==> config.mk <==
export PLATFORM = asap7
export DESIGN_NAME = eim_bus_frontend
export DESIGN_NICKNAME = d
export VERILOG_FILES = /design/src/rtl/eim_bus_frontend.sv
export SDC_FILE = /design/constraint.sdc
export NUM_CORES = 1
export LEC_CHECK = 0
export BUFFER_PORTS_ARGS = -buffer_cell BUFx2_ASAP7_75t_R
export CAP_MARGIN = 30
export CORE_MARGIN = 0.75
export CORE_UTILIZATION = 54
export CORNER = BC
export CTS_BUF_LIST = BUFx8_ASAP7_75t_R
export CTS_CLUSTER_DIAMETER = 25
export DETAILED_ROUTE_END_ITERATION = 10
export PLACE_DENSITY = 0.8
export REMOVE_ABC_BUFFERS = 1
export SETUP_SLACK_MARGIN = 20.0
export SLEW_MARGIN = 30
export SYNTH_ARGS = -nofsm -noshare
export SYNTH_HDL_FRONTEND = slang
export SYNTH_SLANG_ARGS = --single-unit
==> constraint.sdc <==
# times in ps, capacitances in fF
create_clock -name clk -period 230 [get_ports clk]
set_input_delay 57.5 -clock clk [delete_from_list [all_inputs] [get_ports clk]]
set_output_delay 57.5 -clock clk [all_outputs]
set_load 5 [all_outputs]
==> src/rtl/eim_bus_frontend.sv <==
// i.MX EIM multiplexed address/data bus front end: synchronizes the raw pins,
// decodes address/read/write phases and talks to the downstream register bank.
module eim_bus_frontend #(
   parameter int ADDR_W      = 8,
   parameter int DATA_W      = 8,
   parameter int SYNC_STAGES = 2,
   parameter int RD_TIMEOUT  = 15
) (
   input  logic              clk,
   input  logic              rst_n,
   input  logic              eim_cs0_n,
   input  logic              eim_lba_n,
   input  logic              eim_wr_n,
   input  logic              eim_oe_n,
   input  logic [DATA_W-1:0] da_in,
   output logic [DATA_W-1:0] da_out,
   output logic              da_oe,
   output logic              eim_wait_n,
   output logic              wr_valid,
   output logic [ADDR_W-1:0] wr_addr,
   output logic [DATA_W-1:0] wr_data,
   output logic              rd_req,
   output logic [ADDR_W-1:0] rd_addr,
   input  logic              rd_valid,
   input  logic [DATA_W-1:0] rd_data,
   output logic              rd_timeout
);

   localparam int CNT_W = $clog2(RD_TIMEOUT + 1);

   typedef enum logic [2:0] {IDLE, ADDR, RD_WAIT, RD_HOLD, WR_WAIT} state_t;

   // Control bits packed as {cs, lba, wr, oe}; all idle high.
   logic [SYNC_STAGES-1:0][3:0]        ctl_sync_q, ctl_sync_d;
   logic [SYNC_STAGES-1:0][DATA_W-1:0] da_sync_q, da_sync_d;
   logic [1:0]                         hist_q, hist_d;

   logic              cs_s, lba_s, wr_s, oe_s;
   logic [DATA_W-1:0] da_s;
   logic              lba_fall, lba_rise, wr_fall, wr_rise;

   state_t            state_q, state_d;
   logic [ADDR_W-1:0] addr_q, addr_d;
   logic [CNT_W-1:0]  cnt_q, cnt_d;
   logic [DATA_W-1:0] da_out_q, da_out_d;
   logic              da_oe_q, da_oe_d;
   logic              wait_n_q, wait_n_d;
   logic              wr_valid_q, wr_valid_d;
   logic [ADDR_W-1:0] wr_addr_q, wr_addr_d;
   logic [DATA_W-1:0] wr_data_q, wr_data_d;
   logic              rd_req_q, rd_req_d;
   logic [ADDR_W-1:0] rd_addr_q, rd_addr_d;
   logic              rd_timeout_q, rd_timeout_d;

   always_comb begin
      ctl_sync_d = {ctl_sync_q[SYNC_STAGES-2:0], {eim_cs0_n, eim_lba_n, eim_wr_n, eim_oe_n}};
      da_sync_d  = {da_sync_q[SYNC_STAGES-2:0], da_in};
   end

   assign cs_s  = ctl_sync_q[SYNC_STAGES-1][3];
   assign lba_s = ctl_sync_q[SYNC_STAGES-1][2];
   assign wr_s  = ctl_sync_q[SYNC_STAGES-1][1];
   assign oe_s  = ctl_sync_q[SYNC_STAGES-1][0];
   assign da_s  = da_sync_q[SYNC_STAGES-1];

   assign hist_d   = {lba_s, wr_s};
   assign lba_fall =  hist_q[1] & ~lba_s;
   assign lba_rise = ~hist_q[1] &  lba_s;
   assign wr_fall  =  hist_q[0] & ~wr_s;
   assign wr_rise  = ~hist_q[0] &  wr_s;

   always_comb begin
      // NOTE: every variable gets a default here so no path leaves one unassigned (no latches).
      state_d      = state_q;
      addr_d       = addr_q;
      cnt_d        = cnt_q;
      da_out_d     = da_out_q;
      wr_addr_d    = wr_addr_q;
      wr_data_d    = wr_data_q;
      rd_addr_d    = rd_addr_q;
      wr_valid_d   = 1'b0;
      rd_req_d     = 1'b0;
      rd_timeout_d = 1'b0;

      case (state_q)
         IDLE: if (lba_fall && !cs_s) begin
            addr_d  = da_s[ADDR_W-1:0];
            state_d = ADDR;
         end
         ADDR: if (lba_rise) begin
            if (!wr_s) begin
               state_d = WR_WAIT;
            end else begin
               rd_req_d  = 1'b1;
               rd_addr_d = addr_q;
               cnt_d     = '0;
               state_d   = RD_WAIT;
            end
         end
         RD_WAIT: begin
            if (wr_fall) begin
               state_d = WR_WAIT;
            end else if (rd_valid) begin
               da_out_d = rd_data;
               state_d  = RD_HOLD;
            end else if (cnt_q == CNT_W'(RD_TIMEOUT - 1)) begin
               da_out_d     = '1;
               rd_timeout_d = 1'b1;
               state_d      = RD_HOLD;
            end else begin
               cnt_d = cnt_q + 1'b1;
            end
         end
         RD_HOLD: begin
            if (lba_fall) begin
               addr_d  = da_s[ADDR_W-1:0];
               state_d = ADDR;
            end else if (wr_fall) begin
               state_d = WR_WAIT;
            end
         end
         WR_WAIT: if (wr_rise) begin
            wr_valid_d = 1'b1;
            wr_addr_d  = addr_q;
            wr_data_d  = da_s;
            state_d    = IDLE;
         end
         default: state_d = IDLE;
      endcase

      // Chip-select deassertion abandons whatever transfer is in flight.
      if (state_q != IDLE && cs_s) begin
         state_d      = IDLE;
         addr_d       = addr_q;
         da_out_d     = da_out_q;
         wr_addr_d    = wr_addr_q;
         wr_data_d    = wr_data_q;
         rd_addr_d    = rd_addr_q;
         wr_valid_d   = 1'b0;
         rd_req_d     = 1'b0;
         rd_timeout_d = 1'b0;
      end

      da_oe_d  = (state_d == RD_HOLD) && !oe_s;
      wait_n_d = !((state_d == RD_WAIT) && !oe_s);
   end

   always_ff @(posedge clk or negedge rst_n) begin
      if (!rst_n) begin
         ctl_sync_q   <= '1;
         da_sync_q    <= '0;
         hist_q       <= '1;
         state_q      <= IDLE;
         addr_q       <= '0;
         cnt_q        <= '0;
         da_out_q     <= '0;
         da_oe_q      <= 1'b0;
         wait_n_q     <= 1'b1;
         wr_valid_q   <= 1'b0;
         wr_addr_q    <= '0;
         wr_data_q    <= '0;
         rd_req_q     <= 1'b0;
         rd_addr_q    <= '0;
         rd_timeout_q <= 1'b0;
      end else begin
         // NOTE: non-blocking assignments so every flop samples pre-edge values.
         ctl_sync_q   <= ctl_sync_d;
         da_sync_q    <= da_sync_d;
         hist_q       <= hist_d;
         state_q      <= state_d;
         addr_q       <= addr_d;
         cnt_q        <= cnt_d;
         da_out_q     <= da_out_d;
         da_oe_q      <= da_oe_d;
         wait_n_q     <= wait_n_d;
         wr_valid_q   <= wr_valid_d;
         wr_addr_q    <= wr_addr_d;
         wr_data_q    <= wr_data_d;
         rd_req_q     <= rd_req_d;
         rd_addr_q    <= rd_addr_d;
         rd_timeout_q <= rd_timeout_d;
      end
   end

   assign da_out     = da_out_q;
   assign da_oe      = da_oe_q;
   assign eim_wait_n = wait_n_q;
   assign wr_valid   = wr_valid_q;
   assign wr_addr    = wr_addr_q;
   assign wr_data    = wr_data_q;
   assign rd_req     = rd_req_q;
   assign rd_addr    = rd_addr_q;
   assign rd_timeout = rd_timeout_q;

endmodule
==> asap7_excerpts/config.mk <==
# Some lines of asap7/config.mk
# A value set with ?= is a default, which the design's own settings replace.
export DONT_USE_CELLS          = *x1p*_ASAP7* *xp*_ASAP7*
export DONT_USE_CELLS          += SDF* ICG*
export MIN_ROUTING_LAYER       ?= M2
export MIN_CLK_ROUTING_LAYER   ?= M4
export MAX_ROUTING_LAYER       ?= M7
==> asap7_excerpts/tech.lef <==
# Some lines of asap7/lef/asap7_tech_1x_201209.lef
LAYER M1
  TYPE ROUTING ;
  DIRECTION VERTICAL ;
  PITCH 0.036 ;
  WIDTH 0.018 ;
END M1
LAYER M2
  TYPE ROUTING ;
  DIRECTION HORIZONTAL ;
  WIDTH 0.018 ;
  PITCH 0.045 0.036 ;
END M2
LAYER M3
  TYPE ROUTING ;
  DIRECTION VERTICAL ;
  PITCH 0.036 ;
  WIDTH 0.018 ;
END M3
LAYER M4
  TYPE ROUTING ;
  DIRECTION HORIZONTAL ;
  PITCH 0.048 ;
  WIDTH 0.024 ;
END M4
LAYER M5
  TYPE ROUTING ;
  DIRECTION VERTICAL ;
  PITCH 0.048 ;
  WIDTH 0.024 ;
END M5
LAYER M6
  TYPE ROUTING ;
  DIRECTION HORIZONTAL ;
  PITCH 0.064 ;
  WIDTH 0.032 ;
END M6
LAYER M7
  TYPE ROUTING ;
  DIRECTION VERTICAL ;
  PITCH 0.064 ;
  WIDTH 0.032 ;
  TYPE ROUTING ;
  DIRECTION VERTICAL ;
END M7
# Some lines of asap7/lef/asap7sc7p5t_28_R_1x_220121a.lef
SITE asap7sc7p5t
  CLASS CORE ;
  SIZE 0.054 BY 0.270 ;
END asap7sc7p5t
==> asap7_excerpts/setRC.tcl <==
# Some lines of asap7/setRC.tcl
# Resistance in kohm and capacitance in fF, per um of wire. Final timing uses extracted values instead.
set_layer_rc -layer M2 -resistance 4.62311E-02 -capacitance 1.84542E-01
set_layer_rc -layer M3 -resistance 3.63251E-02 -capacitance 1.53955E-01
set_layer_rc -layer M4 -resistance 2.03083E-02 -capacitance 1.89434E-01
set_layer_rc -layer M5 -resistance 1.93005E-02 -capacitance 1.71593E-01
set_layer_rc -layer M6 -resistance 1.18619E-02 -capacitance 1.76146E-01
set_layer_rc -layer M7 -resistance 1.25311E-02 -capacitance 1.47030E-01
set_wire_rc -signal -resistance 3.23151E-02 -capacitance 1.73323E-01
set_wire_rc -clock -resistance 5.13971E-02 -capacitance 1.44549E-01
==> asap7_excerpts/cells.lib <==
/* Excerpt of the cell library that the flow read, with its values unchanged. It holds, for a
   selection of cell families, the type with the most total area after synthesis. It also covers
   part of the worst setup path after synthesis. Delay tables are given for some arcs of that path.
   Further tables are examples, with their first few index points only. Units and nominal
   conditions, the same in each file, are given once. Everything else is left out. */
/* asap7/lib/NLDM/asap7sc7p5t_AO_RVT_FF_nldm_211120.lib.gz */
library (asap7sc7p5t_AO_RVT_FF_nldm_211120) {
  delay_model : table_lookup;
  capacitive_load_unit (1,ff);
  leakage_power_unit : "1pW";
  time_unit : "1ps";
  voltage_unit : "1V";
  nom_temperature : 0;
  nom_voltage : 0.77;
  operating_conditions (PVT_0P77V_0C) {
    process : 1;
    temperature : 0;
    voltage : 0.77;
  }
  lu_table_template (delay_template_7x7_x1) {
    variable_1 : input_net_transition;
    variable_2 : total_output_net_capacitance;
  }
  power_lut_template (power_template_7x7_x1) {
    variable_1 : input_transition_time;
    variable_2 : total_output_net_capacitance;
  }
  cell (AO31x2_ASAP7_75t_R) {
    area : 0.23328;
    pin (Y) {
      direction : output;
      function : "(A1 * A2 * A3) + (B)";
      max_capacitance : 92.16;
      timing () {
        related_pin : "A1";
        timing_sense : positive_unate;
        timing_type : combinational;
        cell_rise (delay_template_7x7_x1) {
          index_1 ("5, 10, 20, 40, 80, 160, 320");
          index_2 ("1.44, 2.88, 5.76, 11.52, 23.04, 46.08, 92.16");
          values ( \
            "15.3645, 17.9173, 22.3009, 30.2653, 45.6254, 76.0852, 136.887", \
            "16.7614, 19.3147, 23.635, 31.6015, 46.9685, 77.4318, 138.236", \
            "19.2428, 21.7983, 26.1826, 34.1535, 49.5223, 79.9904, 140.799", \
            "22.7915, 25.3844, 29.8431, 37.9518, 53.3946, 83.8712, 144.673", \
            "27.7916, 30.3608, 34.7524, 42.7751, 58.3404, 88.9727, 149.817", \
            "34.4304, 37.1698, 41.6337, 49.5823, 65.0064, 95.8216, 156.8", \
            "43.5723, 46.6831, 51.3657, 59.4291, 74.8202, 105.44, 166.638" \
          );
        }
      }
    }
    pin (A1) {
      direction : input;
      capacitance : 1.23661;
    }
    pin (A2) {
      direction : input;
      capacitance : 1.15767;
    }
    pin (A3) {
      direction : input;
      capacitance : 1.1476;
    }
    pin (B) {
      direction : input;
      capacitance : 0.995971;
    }
  }
  cell (AOI21x1_ASAP7_75t_R) {
    area : 0.11664;
    leakage_power () {
      value : 80.7926;
    }
    pin (Y) {
      direction : output;
      function : "(!A1 * !B) + (!A2 * !B)";
      max_capacitance : 23.04;
      internal_power () {
        related_pin : "B";
        when : "(!A1 * !A2)";
        rise_power (power_template_7x7_x1) {
          index_1 ("5, 10, 20");
          index_2 ("0.36, 0.72, 1.44");
          values ( \
            "0.3248, 0.329582, 0.334552", \
            "0.319334, 0.321987, 0.326667", \
            "0.323579, 0.324528, 0.326231" \
          );
        }
      }
    }
    pin (A1) {
      direction : input;
      capacitance : 1.23979;
    }
    pin (A2) {
      direction : input;
      capacitance : 1.08977;
    }
    pin (B) {
      direction : input;
      capacitance : 1.24162;
    }
  }
}
/* asap7/lib/NLDM/asap7sc7p5t_INVBUF_RVT_FF_nldm_220122.lib.gz */
library (asap7sc7p5t_INVBUF_RVT_FF_nldm_211120) {
  lu_table_template (delay_template_7x7_x1) {
    variable_1 : input_net_transition;
    variable_2 : total_output_net_capacitance;
  }
  cell (BUFx6f_ASAP7_75t_R) {
    area : 0.1458;
    pin (Y) {
      direction : output;
      function : "A";
      max_capacitance : 184.32;
      timing () {
        related_pin : "A";
        timing_sense : positive_unate;
        timing_type : combinational;
        cell_rise (delay_template_7x7_x1) {
          index_1 ("5, 10, 20, 40, 80, 160, 320");
          index_2 ("2.88, 5.76, 11.52, 23.04, 46.08, 92.16, 184.32");
          values ( \
            "11.1796, 12.8783, 15.8158, 21.211, 31.6714, 52.4367, 93.878", \
            "12.7552, 14.4453, 17.3573, 22.7503, 33.1754, 54.0266, 95.4381", \
            "15.2904, 17.0001, 19.9247, 25.3504, 35.7968, 56.5456, 97.9057", \
            "18.7636, 20.5212, 23.5191, 28.9429, 39.4394, 60.216, 101.649", \
            "23.2679, 25.1298, 28.2278, 33.6601, 44.03, 64.9119, 106.453", \
            "28.7549, 30.8306, 34.1025, 39.6278, 50.11, 70.8639, 112.367", \
            "34.8474, 37.2272, 40.9109, 46.8083, 57.3144, 77.7961, 119.399" \
          );
        }
      }
    }
    pin (A) {
      direction : input;
      capacitance : 1.33316;
    }
  }
  cell (INVx1_ASAP7_75t_R) {
    area : 0.04374;
    leakage_power () {
      value : 32.6162;
    }
    pin (Y) {
      direction : output;
      function : "!A";
      max_capacitance : 46.08;
    }
    pin (A) {
      direction : input;
      capacitance : 0.683716;
    }
  }
}
/* asap7/lib/NLDM/asap7sc7p5t_SIMPLE_RVT_FF_nldm_211120.lib.gz */
library (asap7sc7p5t_SIMPLE_RVT_FF_nldm_250407) {
  cell (AND2x2_ASAP7_75t_R) {
    area : 0.08748;
    cell_leakage_power : 91.3895;
    leakage_power () {
      value : 91.3895;
    }
    pin (Y) {
      direction : output;
      function : "(A * B)";
      max_capacitance : 92.16;
    }
    pin (A) {
      direction : input;
      capacitance : 0.565527;
    }
    pin (B) {
      direction : input;
      capacitance : 0.577011;
    }
  }
}
/* asap7/lib/NLDM/asap7sc7p5t_SEQ_RVT_FF_nldm_220123.lib */
library (asap7sc7p5t_SEQ_RVT_FF_nldm_220123) {
  lu_table_template (delay_template_7x7) {
    variable_1 : input_net_transition;
    variable_2 : total_output_net_capacitance;
  }
  power_lut_template (passive_power_template_7x1) {
    variable_1 : input_transition_time;
  }
  cell (DFFASRHQNx1_ASAP7_75t_R) {
    area : 0.37908;
    leakage_power () {
      value : 190.671;
    }
    pin (QN) {
      direction : output;
      function : "IQN";
      max_capacitance : 46.08;
      timing () {
        related_pin : "CLK";
        timing_sense : non_unate;
        timing_type : rising_edge;
        cell_rise (delay_template_7x7) {
          index_1 ("5, 10, 20, 40, 80, 160, 320");
          index_2 ("0.72, 1.44, 2.88, 5.76, 11.52, 23.04, 46.08");
          values ( \
            "36.9439, 40.4758, 46.3054, 55.9834, 72.4464, 103.23, 163.707", \
            "38.459, 42.001, 47.8334, 57.5094, 74.0094, 104.727, 165.441", \
            "41.1668, 44.7092, 50.5411, 60.2201, 76.7139, 107.432, 168.159", \
            "45.1073, 48.6359, 54.4694, 64.1477, 80.6348, 111.372, 172.001", \
            "50.24, 53.786, 59.6159, 69.2883, 85.7843, 116.456, 177.253", \
            "56.9003, 60.432, 66.263, 75.9417, 92.3965, 123.158, 183.723", \
            "64.9872, 68.507, 74.3301, 83.9773, 100.474, 131.281, 191.669" \
          );
        }
      }
    }
    pin (CLK) {
      direction : input;
      capacitance : 0.503152;
      internal_power () {
        when : "(!D * !RESETN * !SETN * !QN)";
        rise_power (passive_power_template_7x1) {
          index_1 ("5, 10");
          values ( \
            "0.3345, 0.32966" \
          );
        }
      }
    }
    pin (D) {
      direction : input;
      capacitance : 0.623429;
    }
    pin (RESETN) {
      direction : input;
      capacitance : 0.802909;
    }
    pin (SETN) {
      direction : input;
      capacitance : 1.16446;
    }
    ff (IQN,IQNN) {
      clear : "!SETN";
      clocked_on : "CLK";
      next_state : "!D";
      preset : "!RESETN";
    }
  }
}
## Word-level counts from Yosys, hierarchy flattened

Index checks and enable logic that the tools add are counted.

- Flip-flop bits (word level): 78
- Logic and storage cells: 93

- Bitwise logic cells: 10
- $add $sub $neg: 1
- Reductions and logical operators: 17
- Mux-type cells: 34
- Equal/unequal tests: 14

Operators with widths:

| kind | count |
|---|---|
| 8-bit 2-to-1 mux | 4 |
| 3-bit 2-to-1 mux | 10 |
| 4-bit 2-to-1 mux | 5 |
| 8-bit one-hot mux with 2 select lines | 1 |
| 3-bit one-hot mux with 5 select lines | 1 |
| 2-bit inequality test (second input constant) | 7 |
| 3-bit by 2-bit == test with 1-bit output (second input constant) | 4 |
| 1-bit 2-to-1 mux | 12 |
| 4-bit AND reduction | 3 |
| 4-bit one-hot mux with 2 select lines | 1 |
| 1-bit NOT | 6 |
| 6-bit AND reduction | 1 |
| 2-bit nonzero test | 3 |
| 4-bit by 1-bit adder with 4-bit output (second input constant) | 1 |
| 1-bit bitwise AND | 4 |
| 4-bit == test (second input constant) | 1 |
| 1-bit logical AND | 4 |
| 3-bit by 1-bit == test with 1-bit output (second input constant) | 1 |
| 3-bit == test (second input constant) | 1 |
| 1-bit logical NOT | 3 |
| 3-bit logical NOT | 1 |
| 3-bit AND reduction | 1 |
| 3-bit nonzero test | 1 |

## Depth between registers and ports, before layout

- Word-level depth: 9
- Depth in mapped cells: 7
- Gate-level depth less buffers: 4

## Least setup slack after synthesis

OpenSTA, ideal clock, no wires.

- Path kind: register -> register
- From: register state_q[1]
- To: register rd_addr_q[0], in the netlist rd_addr[0]
- Required time: 215.3 ps
- Clock period less this slack: 179.9 ps
- Cell stages (with the launch flop): 6
- Arrival time: 165.1 ps
- Slack: 50.1 ps
- Path through: DFFASRHQNx1 -> BUFx6f -> AO31x2 -> AND5x2 -> BUFx12f -> OA21x2

- Longest elaborated chain between the ends: 4
- Elaborated cells on any way between the ends: 5
- Those cells by class: 1 x eq/ne; 1 x bitwise; 3 x reduce/logical

Ends and longest elaborated chain:

| element | line | text |
|---|---|---|
| start, declared | 42 | `state_t state_q, state_d;` |
| start signal, assigned | 170 | `state_q <= state_d;` |
| 3-bit nonzero test | 132 | `if (state_q != IDLE && cs_s) begin` |
| 1-bit logical AND | 132 |  |
| 1-bit NOT (no source line) | n/a |  |
| 4-bit AND reduction (no source line) * | n/a |  |
| end signal, assigned | 180 | `rd_addr_q <= rd_addr_d;` |
| end, declared | 52 | `logic [ADDR_W-1:0] rd_addr_q, rd_addr_d;` |

Mark *: on every way between the ends. The rest lies on a longest branch, timed or not.
A chain may end at the register's enable or synchronous reset.

## Worst setup path in the final report

Ends and elaborated chain as after synthesis.

## The excerpt's cells in the synthesized netlist

Cells by type:

| cell type | count | total area (um^2) |
|---|---|---|
| DFFASRHQNx1 | 78 | 29.568 |
| AOI21x1 | 32 | 3.732 |
| INVx1 | 71 | 3.106 |
| AND2x2 | 26 | 2.274 |
| BUFx6f | 5 | 0.729 |
| AO31x2 | 1 | 0.233 |
| other types (29) | 93 | 10.133 |
| total | 306 | 49.776 |

## Slew, load and delay along the worst setup path after synthesis

OpenSTA, ideal clock, no wires.

- Path kind: register -> register
- Launch clock arrival: 0.0 ps

Arc by arc:

| cell type | arc | edges | input transition (ps) | load (fF) | arc delay (ps) | output arrival (ps) |
|---|---|---|---|---|---|---|
| DFFASRHQNx1 | CLK->QN | rise->rise | 0.0 | 2.98 | 45.1 | 45.1 |
| BUFx6f | A->Y | rise->rise | 28.0 | 8.75 | 19.9 | 65.0 |
| AO31x2 | A1->Y | rise->rise | 12.7 | 3.54 | 21.0 | 86.0 |
| AND5x2 | D->Y | rise->rise | 16.2 | 10.15 | 44.6 | 130.6 |
| BUFx12f | A->Y | rise->rise | 37.8 | 8.03 | 19.6 | 150.2 |
| OA21x2 | A2->Y | rise->rise | 9.2 | 0.62 | 14.9 | 165.1 |

- Arrival time: 165.1 ps
- Required time: 215.3 ps
- Slack: 50.1 ps

==> metrics.md <==
| Metric | Value |
|---|---|
| Outcome | `finished clean` |
| Req. time, crit path | `256 ps` |
| Rows | `35` |
| Worst vdd ir | `between 7 and 8 mV` |
| Max Freq | `between 5000 and 6000 MHz` |
| Worst path arrival time | `roughly 220 ps` |
| First-pass GRT wire length | `~1300 um` |
| Die ar. | `around 120 um2` |
| Synth warn | `1` |
| RSZ-0062 raised after global routing | `no` |
| Gpl congestion | `between 0.5 and 0.6` |
| Root Buffer | `BUFx8` |
| Initial Util | `55.1%` |
| Mapped Area | `approximately 50 um2` |
| DR vias | `3055` |
| DP HPWL | `between 500 and 600 um` |
| Setup-failing EPs final | `0` |
| FILL cells | `488` |
| M4 GRT Util | `about 3.2%` |
| Largest net degree at the start of global routing | `27` |
| Power density cells | `roughly 28000 nW/um2` |
| Port bufs | `about 60` |
| Post-CTS resize count | `0` |
| DR WL/cell | `~1.5 um` |
| Drt first pass iters | `3` |
| Avg Cell Area, Syn | `roughly 0.16 um2` |
| # hold bufs at CTS | `0` |
| Leakage power | `about 28 nW` |
| Gr usage total | `8.29%` |
| Synth unique cells | `35` |
| Xor/xnor share of the synthesized area | `less than 1%` |
| Inserted Clock Buffers | `9` |
| Critical path cell sequence | `AO31x2 -> AND5x2 -> OA21x2` |
| Slew @ Worst Pin | `approximately 110 ps` |
| Clk pwr share | `between 20% and 30%` |
| CTS clock-pin slew for the worst setup and hold paths | `13 ps` |
| Period minus WS final | `approximately 200 ps` |
| Slew headroom | `roughly 64%` |
| Avg Vias per Cell | `slightly below 6` |
| Final WL | `between 700 and 800 um` |
| Gate Count Post-Synth | `between 300 and 400` |
| Switch share | `a little under two fifths` |
| GRT overflow | `0` |
| CTS tree | `done` |
| Sequential Power Share | `between 40% and 50%` |
| Ant diodes | `0` |
| Max Cap Viol | `0` |
| Fraction of registers with async set/reset | `between 90% and 100%` |
| Area fraction in compound gates after synthesis | `between 10% and 20%` |
| Period utilisation layout | `86.1%` |
| Most frequent cells in the layout | `DFFASRHQNx1 (78), TIEHIx1 (78), INVx1 (72)` |
| Core area | `90.3 um2` |
| Hold Crit Depth | `1` |
| Yosys reg bits | `78` |
| Main synth FF type | `DFFASRHQNx1` |
| Worst-path fanout max | `17` |
| Kind of critical path | `flop to flop` |
| Num Clock Sinks | `just under 80` |
| Final Core Density | `approximately two thirds` |
| Die height | `roughly 11 um` |
| Layout cell share with drive strength beyond 1 | `30.3%` |
| Postcts setup bufs | `0` |
| Combinational power share | `about a third` |
| Setup Skew | `between 2 and 3 ps` |
| Sequential element share of the synthesized area | `59.4%` |
| Setup TNS | `0 ps` |
| Simple-gate share of the synthesized area | `13.8%` |
| Grt M2 use | `18.2%` |
| Area leader, netlist | `DFFASRHQNx1` |
| Post-synthesis adder-cell area fraction | `0%` |
| Largest stage delay on the critical path | `67 ps` |
| Yosys top cell area share | `between 50% and 60%` |
| Gr busiest metal | `M2` |
| ANT nets after route | `0` |
| Die W | `around 11 um` |
| P&R area growth vs syn | `22.6%` |
| Skew-Pair Late Insertion Delay | `between 40 and 50 ps` |
| H-tree Lvls | `3` |
| CP startpoint kind | `flop` |
| Clk buf depth | `2` |
| Pint | `about 0.0011 W` |
| DRC violations left | `0` |
| M3 usage | `approximately 17%` |
| I/O pins | `60` |
| Final Slew Violations | `0` |
| Vias in the first global route | `between 3000 and 4000` |
| Final hold vios | `0` |
| Largest family of logic cells by synthesized area | `compound AO/OA/AOI/OAI gates` |
| Worst Hold Class | `input pin to flop` |
| Switching power | `between 0.0006 and 0.0007 W` |
| CP endpoint kind | `flop` |
| R2R cell count | `3` |
| Drt first-iter violations | `91` |
| Critical-path top delay cell | `DFFASRHQNx1` |
| Fin nets | `around 470` |
| Synth top area cells | `DFFASRHQNx1 (59%), AOI21x1 (7.5%), INVx1 (6.2%)` |
## power by group through the flow
| stage | sequential [W] | clock, W | combinational [W] |
|---|---|---|---|
| 2_1_floorplan | 0.000722 | 0 | 0.000439 |
| 3_3_place_gp | 0.000733 | 0 | 0.000574 |
| 3_5_place_dp | 0.000735 | 0 | 0.000582 |
| 4_1_cts | 0.000726 | 0.000397 | 0.000583 |
| 5_1_grt | 0.000734 | 0.000413 | 0.000604 |
| 6_report | 0.000725 | 0.000394 | 0.000579 |
## critical path, delay by kind of cell, from the launching register on
family / cells / cell delay (ps)
AND/OR/NAND/NOR: 1 / 53
AO/OA/AOI/OAI: 2 / 56
flip-flops: 1 / 67
## cell families after synthesis
family	Yosys count
buf+inv	86
flops	78
simple gates	72
compound gates	68
xor+xnor	1
other cells	1
## final timing paths
check	from	to	slack (ps)
max	state_q[1]	rd_addr[0]	32
max reg2reg	state_q[1]	rd_addr[0]	32
min	da_in[0]	da_sync_d[8]	15
min reg2reg	da_sync_d[12]	da_s[4]	30
min in group asynchronous	rst_n	da_sync_d[13]	30
max in group asynchronous	rst_n	da_out[1]	135
## layout make-up
cell class,count,area (um2),area share (%)
Multi-Input combinational cell,141,15.4,25.2
Clock buffer,10,1.75,2.87
Inverter,73,3.25,5.33
Tap cell,70,2.04,3.35
Sequential cell,78,29.6,48.5
Timing Repair Buffer,69,5.18,8.48
Tie cell,78,3.41,5.59
Clock inverter,6,0.437,0.717
## cell usage after synthesis, types with 2 or more instances
| master | number |
|---|---|
| DFFASRHQNx1 | 78 |
| NAND2x1 | 11 |
| BUFx6f | 5 |
| OA211x2 | 2 |
| OAI22x1 | 5 |
| BUFx3 | 2 |
| AO21x1 | 7 |
| AND3x1 | 9 |
| NOR2x1 | 4 |
| INVx1 | 71 |
| OR3x1 | 3 |
| AOI211x1 | 2 |
| AOI21x1 | 32 |
| OA21x2 | 14 |
| AND2x2 | 26 |
| AND4x1 | 12 |
| BUFx2 | 5 |
## flip-flops by register name, summed over array words and instances (netlist names), 3 cells and up
signal      cells
ctl_sync_d      4
da_out          8
da_sync_d       8
addr_q          8
wr_addr         8
cnt_q           4
da_s            8
rd_addr         8
state_q         3
ctl_sync_q      3
wr_data         8
## routing by layer
layer | routed length, um | part of all wire, %
M2 | 286 | 37
M3 | 389 | 50
M4 | 73 | 9.4
M5 | 25 | 3.2
M6 | 0 | 0
M7 | 0 | 0
## per-stage QoR
stage                     area [um2]  std cells  power (W)  setup slack, ps  hold slack, ps
final                           61.0        525    0.00170             32.1            15.1
after global routing            61.0        525    0.00175             27.1            12.7
after global placement          58.8        509    0.00131             37.6            30.9
after CTS                       61.0        525    0.00171             34.3            14.8
after floorplan                 51.6        370    0.00116             30.3            30.8
after detailed placement        58.8        509    0.00132             33.7            31.3
Note: power is estimated with default switching activity, not from simulation.
